[config.mk]
export PLATFORM = asap7
export DESIGN_NAME = div_dispatch
export DESIGN_NICKNAME = d
export VERILOG_FILES = /design/src/rtl/div_dispatch.sv
export SDC_FILE = /design/constraint.sdc
export NUM_CORES = 1
export LEC_CHECK = 0
export ABC_AREA = 1
export BUFFER_PORTS_ARGS = -buffer_cell BUFx2_ASAP7_75t_R
export CAP_MARGIN = 20
export CELL_PAD_IN_SITES_DETAIL_PLACEMENT = 1
export CELL_PAD_IN_SITES_GLOBAL_PLACEMENT = 1
export CORE_MARGIN = 0.5
export CORE_UTILIZATION = 47
export CORNER = TC
export DETAILED_ROUTE_END_ITERATION = 8
export GPL_ROUTABILITY_DRIVEN = 0
export HOLD_SLACK_MARGIN = 6.0
export PLACE_DENSITY = 0.78
export SYNTH_ARGS = -nofsm -noshare
export SYNTH_HDL_FRONTEND = slang
export SYNTH_SLANG_ARGS = --single-unit
[constraint.sdc]
# times in ps, capacitances in fF
create_clock -name clk -period 410 [get_ports clk]
set_clock_uncertainty 10 [all_clocks]
set_input_delay 102.5 -clock clk [delete_from_list [all_inputs] [get_ports clk]]
set_output_delay 102.5 -clock clk [all_outputs]
set_load 0.5 [all_outputs]
[src/rtl/div_dispatch.sv]
// Request FIFO and one-at-a-time issue sequencer in front of an iterative divider.
// Zero divisors are answered locally; responses leave in request order.
module div_dispatch #(
   parameter int DATAWIDTH = 16,
   parameter int DEPTH     = 4
) (
   input  logic                 clk,
   input  logic                 rstn,
   input  logic                 req_vld,
   output logic                 req_rdy,
   input  logic [DATAWIDTH-1:0] req_dividend,
   input  logic [DATAWIDTH-1:0] req_divisor,
   output logic                 div_en,
   input  logic                 div_ready,
   output logic [DATAWIDTH-1:0] div_dividend,
   output logic [DATAWIDTH-1:0] div_divisor,
   input  logic [DATAWIDTH-1:0] div_quotient,
   input  logic [DATAWIDTH-1:0] div_remainder,
   input  logic                 div_vld,
   output logic                 rsp_vld,
   input  logic                 rsp_rdy,
   output logic [DATAWIDTH-1:0] rsp_quotient,
   output logic [DATAWIDTH-1:0] rsp_remainder,
   output logic                 rsp_dz,
   output logic                 busy
);

   localparam int AW = $clog2(DEPTH);

   typedef enum logic [1:0] {IDLE, ISSUE, WAIT, HOLD} state_t;

   state_t               state;
   logic [DATAWIDTH-1:0] mem_dividend [DEPTH];
   logic [DATAWIDTH-1:0] mem_divisor  [DEPTH];
   logic [AW-1:0]        wptr;
   logic [AW-1:0]        rptr;
   logic [AW:0]          count;
   logic                 empty;
   logic                 full;
   logic                 push;
   logic                 pop;
   logic                 head_zero;

   assign empty        = (count == '0);
   assign full         = (count == (AW+1)'(DEPTH));
   assign req_rdy      = !full;
   assign push         = req_vld && !full;
   assign div_dividend = mem_dividend[rptr];
   assign div_divisor  = mem_divisor[rptr];
   assign head_zero    = (mem_divisor[rptr] == '0);
   assign busy         = !empty || (state != IDLE);

   // A zero-divisor head leaves the FIFO straight from IDLE; others leave on the issue handshake.
   assign pop = ((state == IDLE) && !empty && head_zero) ||
                ((state == ISSUE) && div_ready);

   always_ff @(posedge clk or negedge rstn) begin
      if (!rstn) begin
         wptr  <= '0;
         rptr  <= '0;
         count <= '0;
         for (int i = 0; i < DEPTH; i++) begin
            mem_dividend[i] <= '0;
            mem_divisor[i]  <= '0;
         end
      end else begin
         if (push) begin
            mem_dividend[wptr] <= req_dividend;
            mem_divisor[wptr]  <= req_divisor;
            wptr               <= wptr + AW'(1);
         end
         if (pop) begin
            rptr <= rptr + AW'(1);
         end
         case ({push, pop})
            2'b10:   count <= count + (AW+1)'(1);
            2'b01:   count <= count - (AW+1)'(1);
            default: count <= count;
         endcase
      end
   end

   always_ff @(posedge clk or negedge rstn) begin
      if (!rstn) begin
         state         <= IDLE;
         div_en        <= 1'b0;
         rsp_vld       <= 1'b0;
         rsp_quotient  <= '0;
         rsp_remainder <= '0;
         rsp_dz        <= 1'b0;
      end else begin
         case (state)
            IDLE: begin
               if (!empty) begin
                  if (head_zero) begin
                     rsp_quotient  <= '1;
                     rsp_remainder <= mem_dividend[rptr];
                     rsp_dz        <= 1'b1;
                     rsp_vld       <= 1'b1;
                     state         <= HOLD;
                  end else begin
                     div_en <= 1'b1;
                     state  <= ISSUE;
                  end
               end
            end
            ISSUE: begin
               if (div_ready) begin
                  div_en <= 1'b0;
                  state  <= WAIT;
               end
            end
            WAIT: begin
               // div_vld outside this state is a stray pulse and must not touch the response.
               if (div_vld) begin
                  rsp_quotient  <= div_quotient;
                  rsp_remainder <= div_remainder;
                  rsp_dz        <= 1'b0;
                  rsp_vld       <= 1'b1;
                  state         <= HOLD;
               end
            end
            HOLD: begin
               if (rsp_rdy) begin
                  rsp_vld <= 1'b0;
                  state   <= IDLE;
               end
            end
            default: begin
               div_en  <= 1'b0;
               rsp_vld <= 1'b0;
               state   <= IDLE;
            end
         endcase
      end
   end

endmodule

==> summary.md, run 1 <==
| Metric | Value |
|---|---|
| Status | `complete, but fails checks` |
| Failing checks | `negative setup slack` |
| Util after Layout | `a little under three fifths` |
| Critical path capture point type | `primary output` |
| Routed Antenna Nets | `0` |
| Crit path kind | `flip-flop to primary output` |
| Peak supply drop | `about 5400 µV` |
| First-pass GRT wire length | `between 4000 and 5000 µm` |
| Mapped Area | `between 100 and 150 µm²` |
| Vias in the first global route | `~8900` |
| Multi-input combinational cell area | `between 60 and 70 µm²` |
| Final min period | `~420 ps` |
| WP data arrival | `between 300 and 400 ps` |
| Vias | `between 9000 and 10000` |
| # fillers | `around 2100` |
| FF-to-FF End | `rsp_remainder[2]` |
| Sequential Power Share | `about a third` |
| Pre-antenna DRT Iters | `2` |
| Routed wire length | `about 2900 µm` |
| Final Max Slew Viols | `0` |
| Final instance area | `between 150 and 200 µm²` |
| Crit-path cells | `BUFx10 > CKINVDCx16 > BUFx12f > AO21x1 > OA22x2 > BUFx3` |
| Gr ovfl total | `0` |
| Maximum clock rate | `roughly 2400 MHz` |
| TritonCTS buffer count | `17` |
| Combinational power share | `about 56%` |
| Crit path launch type | `flip-flop` |
| Fin nets | `~1400` |
| CTS tree | `done` |
| Worst slew pin tran | `roughly 180 ps` |
| Setup violations, final | `31` |
| Sequential area share after synthesis | `roughly 47%` |
| Die Wd | `between 15 and 20 µm` |
| Hpwl dp | `just under 2000 µm` |
| Pint | `between 0.0015 and 0.002 W` |
| Storage cell area | `around 65 µm²` |
| # hold bufs at CTS | `0` |
| Core ar. | `~300 µm²` |
| Leakage power | `between 100 and 150 nW` |
| Wire per inst | `a little over 2 µm` |
| Synth top area cells | `DFFASRHQNx1 47%, NOR2x1 11%, AO21x1 9.4%` |
| Max incr delay on CP | `64 ps` |
| Antenna Cells | `0` |
| Synth cell types | `29` |
| Initial drt markers | `just over 200` |
| Crit-path slowest cell | `DFFASRHQNx1` |
| # DRC | `0` |
| Reg-to-Reg Start | `rptr[1]` |
| Largest net degree at the start of global routing | `76` |
| RSZ-0062 raised after global routing | `yes` |
| Dpl cells | `~1400` |
| CTS Buffer Depth | `2` |
| Sw Ratio | `about two fifths` |
| Post-DP Area | `157.9 µm²` |
| Post-route insts no fill | `1422` |
| Relative slew slack | `between 40% and 50%` |
| Die Ht | `18.22 µm` |
| Flops & latches, synth | `~170` |
| PortBufs | `roughly 140` |
| Worst-path clk slew | `roughly 18 ps` |
| Final hold violations | `0` |
| Net Switching | `0.001345 W` |
| Synth Instances | `approximately 1000` |
| Initial Util | `between 40 and 50%` |
| Top Ports | `between 100 and 150` |
| Reg2Reg Depth | `14` |
| Die area | `approximately 330 µm²` |
| Num rows | `between 60 and 70` |
| Num Clock Sinks | `~170` |
| Reg2reg setup slack | `8 ps` |
| Hold WC Path Type | `primary input to asynchronous set/reset pin` |
| Overall Power | `between 0.003 and 0.004 W` |
| Avg Vias per Cell | `6.591` |
| Clock network fraction of design power | `~12%` |
| Power Density | `19450 mW/mm²` |
| Required @ worst endpoint | `slightly below 300 ps` |
| Clock Tree Root | `BUFx4` |
| Area Overhead vs Synth | `19.26%` |
| GRT Overall Usage | `10.92%` |
| Clk Latency, worst-skew pair | `87 ps` |
| Final worst setup slack | `-9.835 ps` |
| Pre-CTS setup slack | `approximately 9.4 ps` |
| Largest area contributor in the netlist | `DFFASRHQNx1` |
| Crit-path max FO | `12` |
| Yosys top cell area share | `between 40% and 50%` |
| Synth Warn # | `1` |
| MaxCap Viol Count | `0` |
| Share of post-route cells with drive strength above 1 | `around 28%` |
| Syn avg cell area | `between 0.1 and 0.15 µm²` |
| Tcrit/Tclk final | `102.4%` |
| H-tree levels | `4` |
==> cells by family (layout without fill, tap and decap cells) <==
family,Yosys count,in the layout,share of synthesized area (%)
AND/OR/NAND/NOR,321,321,23.07
AO/OA/AOI/OAI,283,283,20.91
XOR/XNOR,7,7,0.8059
flip-flops,172,172,46.81
other,1,172,0.03140
buffers and inverters,191,341,8.373
==> power by group through the flow <==
stage	logic (W)	clock network (W)	registers, W
2_1_floorplan	0.00144	0	0.00101
3_3_place_gp	0.00168	0	0.00104
3_5_place_dp	0.00170	0	0.00104
4_1_cts	0.00179	0.000406	0.00103
5_1_grt	0.00189	0.000421	0.00104
6_report	0.00180	0.000400	0.00103
==> metrics by stage <==
stage,setup TNS [ps],hold slack [ps]
2_1_floorplan,0,45.17
3_3_place_gp,0,47.06
3_5_place_dp,0,47.79
4_1_cts,-213.5,9.356
5_1_grt,-506.8,7.400
6_report,-135.7,12.92
==> worst max-delay path, delay by kind of cell, from the launching register on <==
kind            cells  cell delay (ps)
buf+inv             4               94
flops               1               64
compound gates      2               54
==> how the worst max path moves through the flow <==
| stage | start | endpoint | cells past startpoint |
|---|---|---|---|
| global route | rptr[1] | div_divisor[13] | 6 |
| finish | rptr[1] | div_dividend[11] | 6 |
| detailed placement | rptr[1] | rsp_remainder[2] | 14 |
| global placement | rptr[1] | rsp_remainder[8] | 14 |
| floorplan | rptr[1] | rsp_quotient[10] | 14 |
| CTS | rptr[1] | div_divisor[11] | 6 |
==> layout make-up <==
cell class | instances | area share (%)
well taps | 126 | 2.212
flip-flops and latches | 172 | 39.25
repair buffers | 175 | 9.347
repair inverters | 3 | 0.2019
multi-input cells | 611 | 37.59
tie cells | 172 | 4.529
clock inverters | 11 | 0.8864
inverters | 132 | 3.748
clock buffers | 20 | 2.238
==> cells in the mapped netlist <==
| master | count |
|---|---|
| NOR2x1 | 178 |
| DFFASRHQNx1 | 172 |
| AO21x1 | 150 |
| INVx1 | 130 |
| NOR2x2 | 65 |
| NAND2x1 | 57 |
| OA21x2 | 48 |
| OAI21x1 | 39 |
| BUFx2 | 38 |
| AOI22x1 | 17 |
| OA22x2 | 16 |
| OAI22x1 | 8 |
| BUFx3 | 7 |
| AND2x2 | 6 |
| AND3x1 | 6 |
| XOR2x2 | 6 |
| AOI21x1 | 5 |
| BUFx6f | 5 |
| BUFx12f | 4 |
| BUFx4f | 4 |
| OR3x1 | 4 |
| NAND2x2 | 3 |
| AND4x1 | 1 |
| BUFx4 | 1 |
| INVx5 | 1 |
| INVx8 | 1 |
| NAND3x1 | 1 |
| TIEHIx1 | 1 |
| XNOR2x2 | 1 |
==> state kept, by name (all words and copies together), names as in the netlist, 2 cells and up <==
signal,cells
wptr,2
count,3
state,2
mem_divisor,64
rsp_quotient,16
rptr,2
rsp_remainder,16
mem_dividend,64
==> layout by cell type (no fill, tap or decap), drive strengths merged, types with 8 or more instances in the layout <==
master     instances
OA21              48
TIEHI            172
NAND2             60
OAI21             39
DFFASRHQN        172
AO21             150
NOR2             243
OAI22              8
BUF              195
AOI22             17
INV              143
OA22              16
==> repair_timing <==
item,4_1_cts,5_1_grt
setup buffers,5,1
setup endpoints to repair,32,39
pin swaps,3,6
gates resized for setup,39,13
cloned,6,1
==> metal layers <==
metal  track usage, %  vias up  wire (µm)
M1                  -     3526          -
M2              26.78     5289       1148
M3              22.18      465       1427
M4              2.487       92        250
M5              2.166        0         57
M6                  0        0          0
M7                  0        -          0
No activity file was read; power rests on OpenSTA's default activity.
==> run 2: changes to the inputs <==
--- a/config.mk
+++ b/config.mk
@@ -17,6 +17,7 @@
 export GPL_ROUTABILITY_DRIVEN = 0
 export HOLD_SLACK_MARGIN = 6.0
 export PLACE_DENSITY = 0.78
+export SKIP_LAST_GASP = 1
 export SYNTH_ARGS = -nofsm -noshare
 export SYNTH_HDL_FRONTEND = slang
 export SYNTH_SLANG_ARGS = --single-unit
==> summary.md, run 2 (synthesized netlist as in run 1, its figures left out) <==
| Metric | Value |
|---|---|
| Most frequent cells in the layout | `177 x NOR2x1, 172 x DFFASRHQNx1, 172 x TIEHIx1` |
| Multi-input combinational cell area | `~62 µm²` |
| Failing checks | `negative setup slack` |
| TritonCTS buffer count | `17` |
| H-tree levels | `4` |
| Power Density | `19510 mW/mm²` |
| Clock Tree Root | `BUFx4` |
| Hpwl dp | `just under 2000 µm` |
| Required @ worst endpoint | `roughly 300 ps` |
| Num rows | `63` |
| Tcrit/Tclk final | `103.0%` |
| Reg-to-Reg Start | `rptr[1]` |
| Initial Util | `47.69%` |
| Die area | `around 330 µm²` |
| Leakage power | `between 100 and 150 nW` |
| WL M4 | `255 µm` |
| Crit-path cells | `BUFx10 > INVx11 > NOR2x2 > NOR2x2 > NOR2x2 > BUFx2` |
| Worst-path clk slew | `around 18 ps` |
| Wire per inst | `~2 µm` |
| Post-route insts no fill | `roughly 1400` |
| WP data arrival | `just over 300 ps` |
| Maximum clock rate | `between 2000 and 2500 MHz` |
| Crit path top cell by count | `NOR2x2` |
| Status | `complete, but fails checks` |
| Storage cell area | `about 65 µm²` |
| Most common cell after layout, fill and taps aside | `NOR2x1` |
| Die Ht | `~18 µm` |
| Crit-path slowest cell | `DFFASRHQNx1` |
| Share of post-route cells with drive strength above 1 | `between 20 and 30%` |
| Crit path launch type | `flip-flop` |
| Pre-antenna DRT Iters | `3` |
| PortBufs | `138` |
| Vias | `~9400` |
| Die Wd | `~18 µm` |
| Final worst setup slack | `-12.33 ps` |
| CTS Buffer Depth | `2` |
| Final min period | `between 400 and 500 ps` |
| Clk Latency, worst-skew pair | `about 86 ps` |
| Num Clock Sinks | `172` |
| Routed wire length | `2925 µm` |
| Largest net degree at the start of global routing | `76` |
| Vias in the first global route | `slightly below 9000` |
| Antenna Cells | `0` |
| Dpl cells | `about 1400` |
| Area Overhead vs Synth | `20.28%` |
| Gr ovfl total | `0` |
| Final TNS setup | `-169.1 ps` |
| Critical path capture point type | `primary output` |
| Fin nets | `approximately 1400` |
| RSZ-0062 raised after global routing | `yes` |
| Routed Antenna Nets | `0` |
| Top Ports | `139` |
| M2 WL | `between 1000 and 1500 µm` |
| Hold WC Path Type | `primary input to asynchronous set/reset pin` |
| Final Max Slew Viols | `0` |
| # DRC | `0` |
| Peak supply drop | `~5400 µV` |
| CTS tree | `done` |
| # fillers | `2119` |
| Core ar. | `around 300 µm²` |
| M3 routed WL | `1443 µm` |
| Max incr delay on CP | `70 ps` |
| Regs by FF count | `mem_dividend x64, mem_divisor x64` |
| Avg Vias per Cell | `between 6 and 7` |
| Initial drt markers | `approximately 230` |
| Setup violations, final | `29` |
| Final hold violations | `0` |
| Relative slew slack | `a little under half` |
| First-pass GRT wire length | `roughly 4500 µm` |
| Crit path launch | `rptr[1]` |
| Worst slew pin tran | `172.0 ps` |
| Crit path kind | `flip-flop to primary output` |
| Crit-path max FO | `17` |
| GRT Overall Usage | `10.92%` |
| MaxCap Viol Count | `0` |
==> run 2: what timing repair did <==
item / in CTS / in global routing
cloned: 6 / 6
setup endpoints to repair: 32 / 39
hold buffers: 0 / 0
pin swaps: 0 / 12
setup buffers: 5 / 6
resized for setup: 31 / 24
==> run 2: routing by layer <==
| metal | global-route usage (%) | share of wire (%) | vias up |
|---|---|---|---|
| M2 | 26.80 | 40 | 5334 |
| M6 | 0 | 0 | 0 |
| M7 | 0 | 0 | - |
| M5 | 2.179 | 2.0 | 0 |
| M4 | 2.487 | 8.7 | 85 |
| M3 | 22.14 | 49 | 465 |
| M1 | - | - | 3546 |
==> run 2: per-stage QoR <==
stage / worst slack, ps / hold WS [ps] / instance area (µm²) / power, W / util, %
after detailed placement: 9.436 / 47.79 / 157.9 / 0.002745 / 54.07
after CTS: -10.25 / 9.356 / 165.7 / 0.003219 / 56.71
final: -12.33 / 13.46 / 167.6 / 0.003269 / 57.36
after global placement: 14.00 / 47.06 / 157.9 / 0.002725 / 54.07
after floorplan: 58.03 / 45.17 / 146.8 / 0.002457 / -
after global routing: -24.75 / 7.400 / 167.6 / 0.003394 / 57.36
==> run 2: area by class of cell <==
class	instances	share of cell area, %
inverters	132	3.716
clock buffers	20	2.219
well taps	126	2.193
repair buffers	184	9.885
repair inverters	4	0.4351
clock inverters	11	0.8789
multi-input cells	611	37.27
flip-flops and latches	172	38.91
tie cells	172	4.490
==> run 2: path summary, 6_finish.rpt <==
check                                        end  slack [ps]  cells after the start
worst min-delay path             mem_divisor[40]          13                      1
worst max-delay path              div_divisor[5]         -12                      6
max in group asynchronous       mem_dividend[58]         258                      2
min in group clk                 rsp_quotient[0]          25                      3
worst max register to register  rsp_remainder[8]           7                     14
worst min register to register  rsp_quotient[13]          47                      1
==> run 2: power breakdown <==
part | switching [W] | total (W) | internal (W)
combinational | 0.000972 | 0.00184 | 0.000867
clock | 0.000200 | 0.000400 | 0.000200
sequential | 0.000189 | 0.00103 | 0.000841
==> run 2: worst max-delay path, delay by kind of cell, from the launching register on <==
| family | cells | cell delay [ps] |
|---|---|---|
| DFF | 1 | 70 |
| buffers and inverters | 3 | 82 |
| and+or+nand+nor | 3 | 54 |
==> run 3: changes to the inputs <==
--- a/config.mk
+++ b/config.mk
@@ -16,7 +16,7 @@
 export DETAILED_ROUTE_END_ITERATION = 8
 export GPL_ROUTABILITY_DRIVEN = 0
 export HOLD_SLACK_MARGIN = 6.0
-export PLACE_DENSITY = 0.78
+export PLACE_DENSITY_LB_ADDON = 0.1
 export SKIP_LAST_GASP = 1
 export SYNTH_ARGS = -nofsm -noshare
 export SYNTH_HDL_FRONTEND = slang
==> constraint.sdc (replaced) <==
# times in ps, capacitances in fF
create_clock -name clk -period 410 [get_ports clk]
set_clock_uncertainty 10 [all_clocks]
set_input_delay 102.5 -clock clk [delete_from_list [all_inputs] [get_ports clk]]
set_output_delay 102.5 -clock clk [all_outputs]
set_load 10 [all_outputs]
==> summary.md, run 3 (synthesized netlist as in run 1, its figures left out) <==
| Metric | Value |
|---|---|
| Status | `complete, but fails checks` |
| Failing checks | `negative setup slack` |
| Clk Latency, worst-skew pair | `88 ps` |
| Crit-path slowest cell | `DFFASRHQNx1` |
| Gr ovfl total | `0` |
| Util after Layout | `61.39%` |
| Vias in the first global route | `9348` |
| Largest net degree at the start of global routing | `73` |
| Fin nets | `between 1000 and 1500` |
| RSZ-0062 raised after global routing | `yes` |
| Multi-input combinational cell area | `63.15 µm²` |
| Initial drt markers | `193` |
| Vias | `~10000` |
| Top Ports | `roughly 140` |
| Share of post-route cells with drive strength above 1 | `approximately 33%` |
| Max incr delay on CP | `66 ps` |
| Reg2reg setup slack | `-19 ps` |
| GRT Overall Usage | `11.92%` |
| MaxCap Viol Count | `0` |
| Relative slew slack | `48.94%` |
| Required @ worst endpoint | `roughly 470 ps` |
| Regs by FF count | `mem_dividend x64, mem_divisor x64` |
| Final min period | `~430 ps` |
| Hpwl dp | `around 1900 µm` |
| Storage cell area | `approximately 65 µm²` |
| Crit path kind | `flip-flop to flip-flop` |
| # hold bufs at CTS | `0` |
| Die Wd | `18.22 µm` |
| Final hold violations | `0` |
| Final Max Slew Viols | `0` |
| Reg-to-Reg Start | `rptr[1]` |
| CTS Buffer Depth | `2` |
| Final worst setup slack | `-19.50 ps` |
| Most frequent cells in the layout | `172 x DFFASRHQNx1, 172 x TIEHIx1, 165 x NOR2x1` |
| # DRC | `0` |
| Buf+Inv Stages, Crit Path | `5` |
| Power Density | `around 24000 mW/mm²` |
| Crit-path max FO | `9` |
| CTS tree | `done` |
| Antenna Cells | `0` |
| Post-route insts no fill | `around 1500` |
| Peak supply drop | `between 7000 and 8000 µV` |
| Num Clock Sinks | `about 170` |
| Dpl cells | `1379` |
| Avg Vias per Cell | `around 6.6` |
| M3 GRT Util | `around 25%` |
| Layer with the highest usage | `M2` |
| FF-to-FF End | `rsp_remainder[4]` |
| WP data arrival | `just under 500 ps` |
| Die area | `between 300 and 400 µm²` |
| Routed Antenna Nets | `0` |
| Die Ht | `between 15 and 20 µm` |
| Leakage power | `~130 nW` |
| Clock Tree Root | `BUFx4` |
| Critical path capture point type | `flip-flop` |
| # fillers | `roughly 2200` |
| Pre-antenna DRT Iters | `4` |
| Core ar. | `~290 µm²` |
| Worst slew pin tran | `between 150 and 200 ps` |
| Routed wire length | `between 3000 and 4000 µm` |
| CP top delay family | `buffers and inverters` |
| H-tree levels | `4` |
| GRT M2 Usage | `28.81%` |
| PortBufs | `~140` |
| Reg2Reg Depth | `15` |
| Setup violations, final | `61` |
| Hold WC Path Type | `primary input to asynchronous set/reset pin` |
| M4 GRT Util | `~2.4%` |
| Area Overhead vs Synth | `28.72%` |
| Initial Util | `47.69%` |
| Post-DP Area | `158.5 µm²` |
| Final instance area | `~180 µm²` |
| Maximum clock rate | `about 2300 MHz` |
| Worst-path clk slew | `19 ps` |
| Tcrit/Tclk final | `104.8%` |
| Overall Power | `around 0.0043 W` |
| Crit-path cells | `BUFx3 > BUFx16f > OAI21x1 > NOR2x2 > NOR2x2 > BUFx3 > NOR2x1 > NAND2x1 > NOR2x2 > NAND2x2 > NAND2x2 > OAI21x1 > BUFx3 > BUFx2 > AO21x1` |
| Wire per inst | `2.189 µm` |
| Crit path launch type | `flip-flop` |
| Num rows | `between 60 and 70` |
| TritonCTS buffer count | `17` |
| First-pass GRT wire length | `approximately 4900 µm` |
## run 3: changes by cell type in the layout (fill, tap and decap cells not counted), sizes merged
cell     previous run  this run
BUF               204       272
CKINVDC             4         6
## run 3: what timing repair did
item,in CTS,in global routing
pin swaps,38,13
gates resized for setup,155,18
cloned,10,8
endpoints found under the setup margin,32,68
setup buffers,45,29
## run 3: cell type report
class                           instances  area share, %
Timing Repair inverter                  4         0.2358
Clock buffer                           19          2.090
Tap cell                              126          2.049
Sequential cell                       172          36.36
Multi-Input combinational cell        611          35.22
Timing Repair Buffer                  253          14.99
Inverter                              132          3.334
Tie cell                              172          4.196
Clock inverter                         13          1.521
## run 3: worst max path at each step
stage / start / depth (start not counted) / slack (ps) / to
floorplan: count[1] / 9 / 11 / mem_divisor[10]
finish: rptr[1] / 15 / -19 / rsp_remainder[4]
global placement: rptr[0] / 13 / 20 / rsp_remainder[10]
global route: rptr[1] / 15 / -35 / rsp_remainder[4]
CTS: rptr[1] / 7 / -14 / div_dividend[11]
detailed placement: rptr[1] / 15 / 13 / rsp_remainder[5]
## run 3: where the power goes
part | leakage (nW) | switching [W] | internal, W | total [W]
Clock | 7.48 | 0.000222 | 0.000211 | 0.000434
Sequential | 30.5 | 0.000191 | 0.000840 | 0.00103
Combinational | 88.0 | 0.00159 | 0.00121 | 0.00280
## run 3: metal layers
metal / share of wire (%) / up-vias / wire [µm]
M4: 8.4 / 76 / 275
M3: 51 / 496 / 1672
M5: 2.2 / 0 / 73
M7: 0 / - / 0
M1: - / 3685 / -
M2: 39 / 5720 / 1266
M6: 0 / 0 / 0
## run 3: worst register-to-register path, delay by kind of cell (launching register included)
kind / cells / stage delay [ps]
buffers and inverters: 5 / 136
AO/OA/AOI/OAI: 3 / 77
AND/OR/NAND/NOR: 7 / 120
flip-flops: 1 / 66
## run 3: per-stage QoR
| step | hold WS [ps] | setup TNS [ps] | setup slack (ps) |
|---|---|---|---|
| after CTS | 12.09 | -275.1 | -14.17 |
| after global placement | 46.57 | 0 | 20.36 |
| after floorplan | 45.17 | 0 | 10.52 |
| final | 10.77 | -650.6 | -19.50 |
| after global routing | 6.057 | -1579 | -34.56 |
| after detailed placement | 47.42 | 0 | 13.24 |
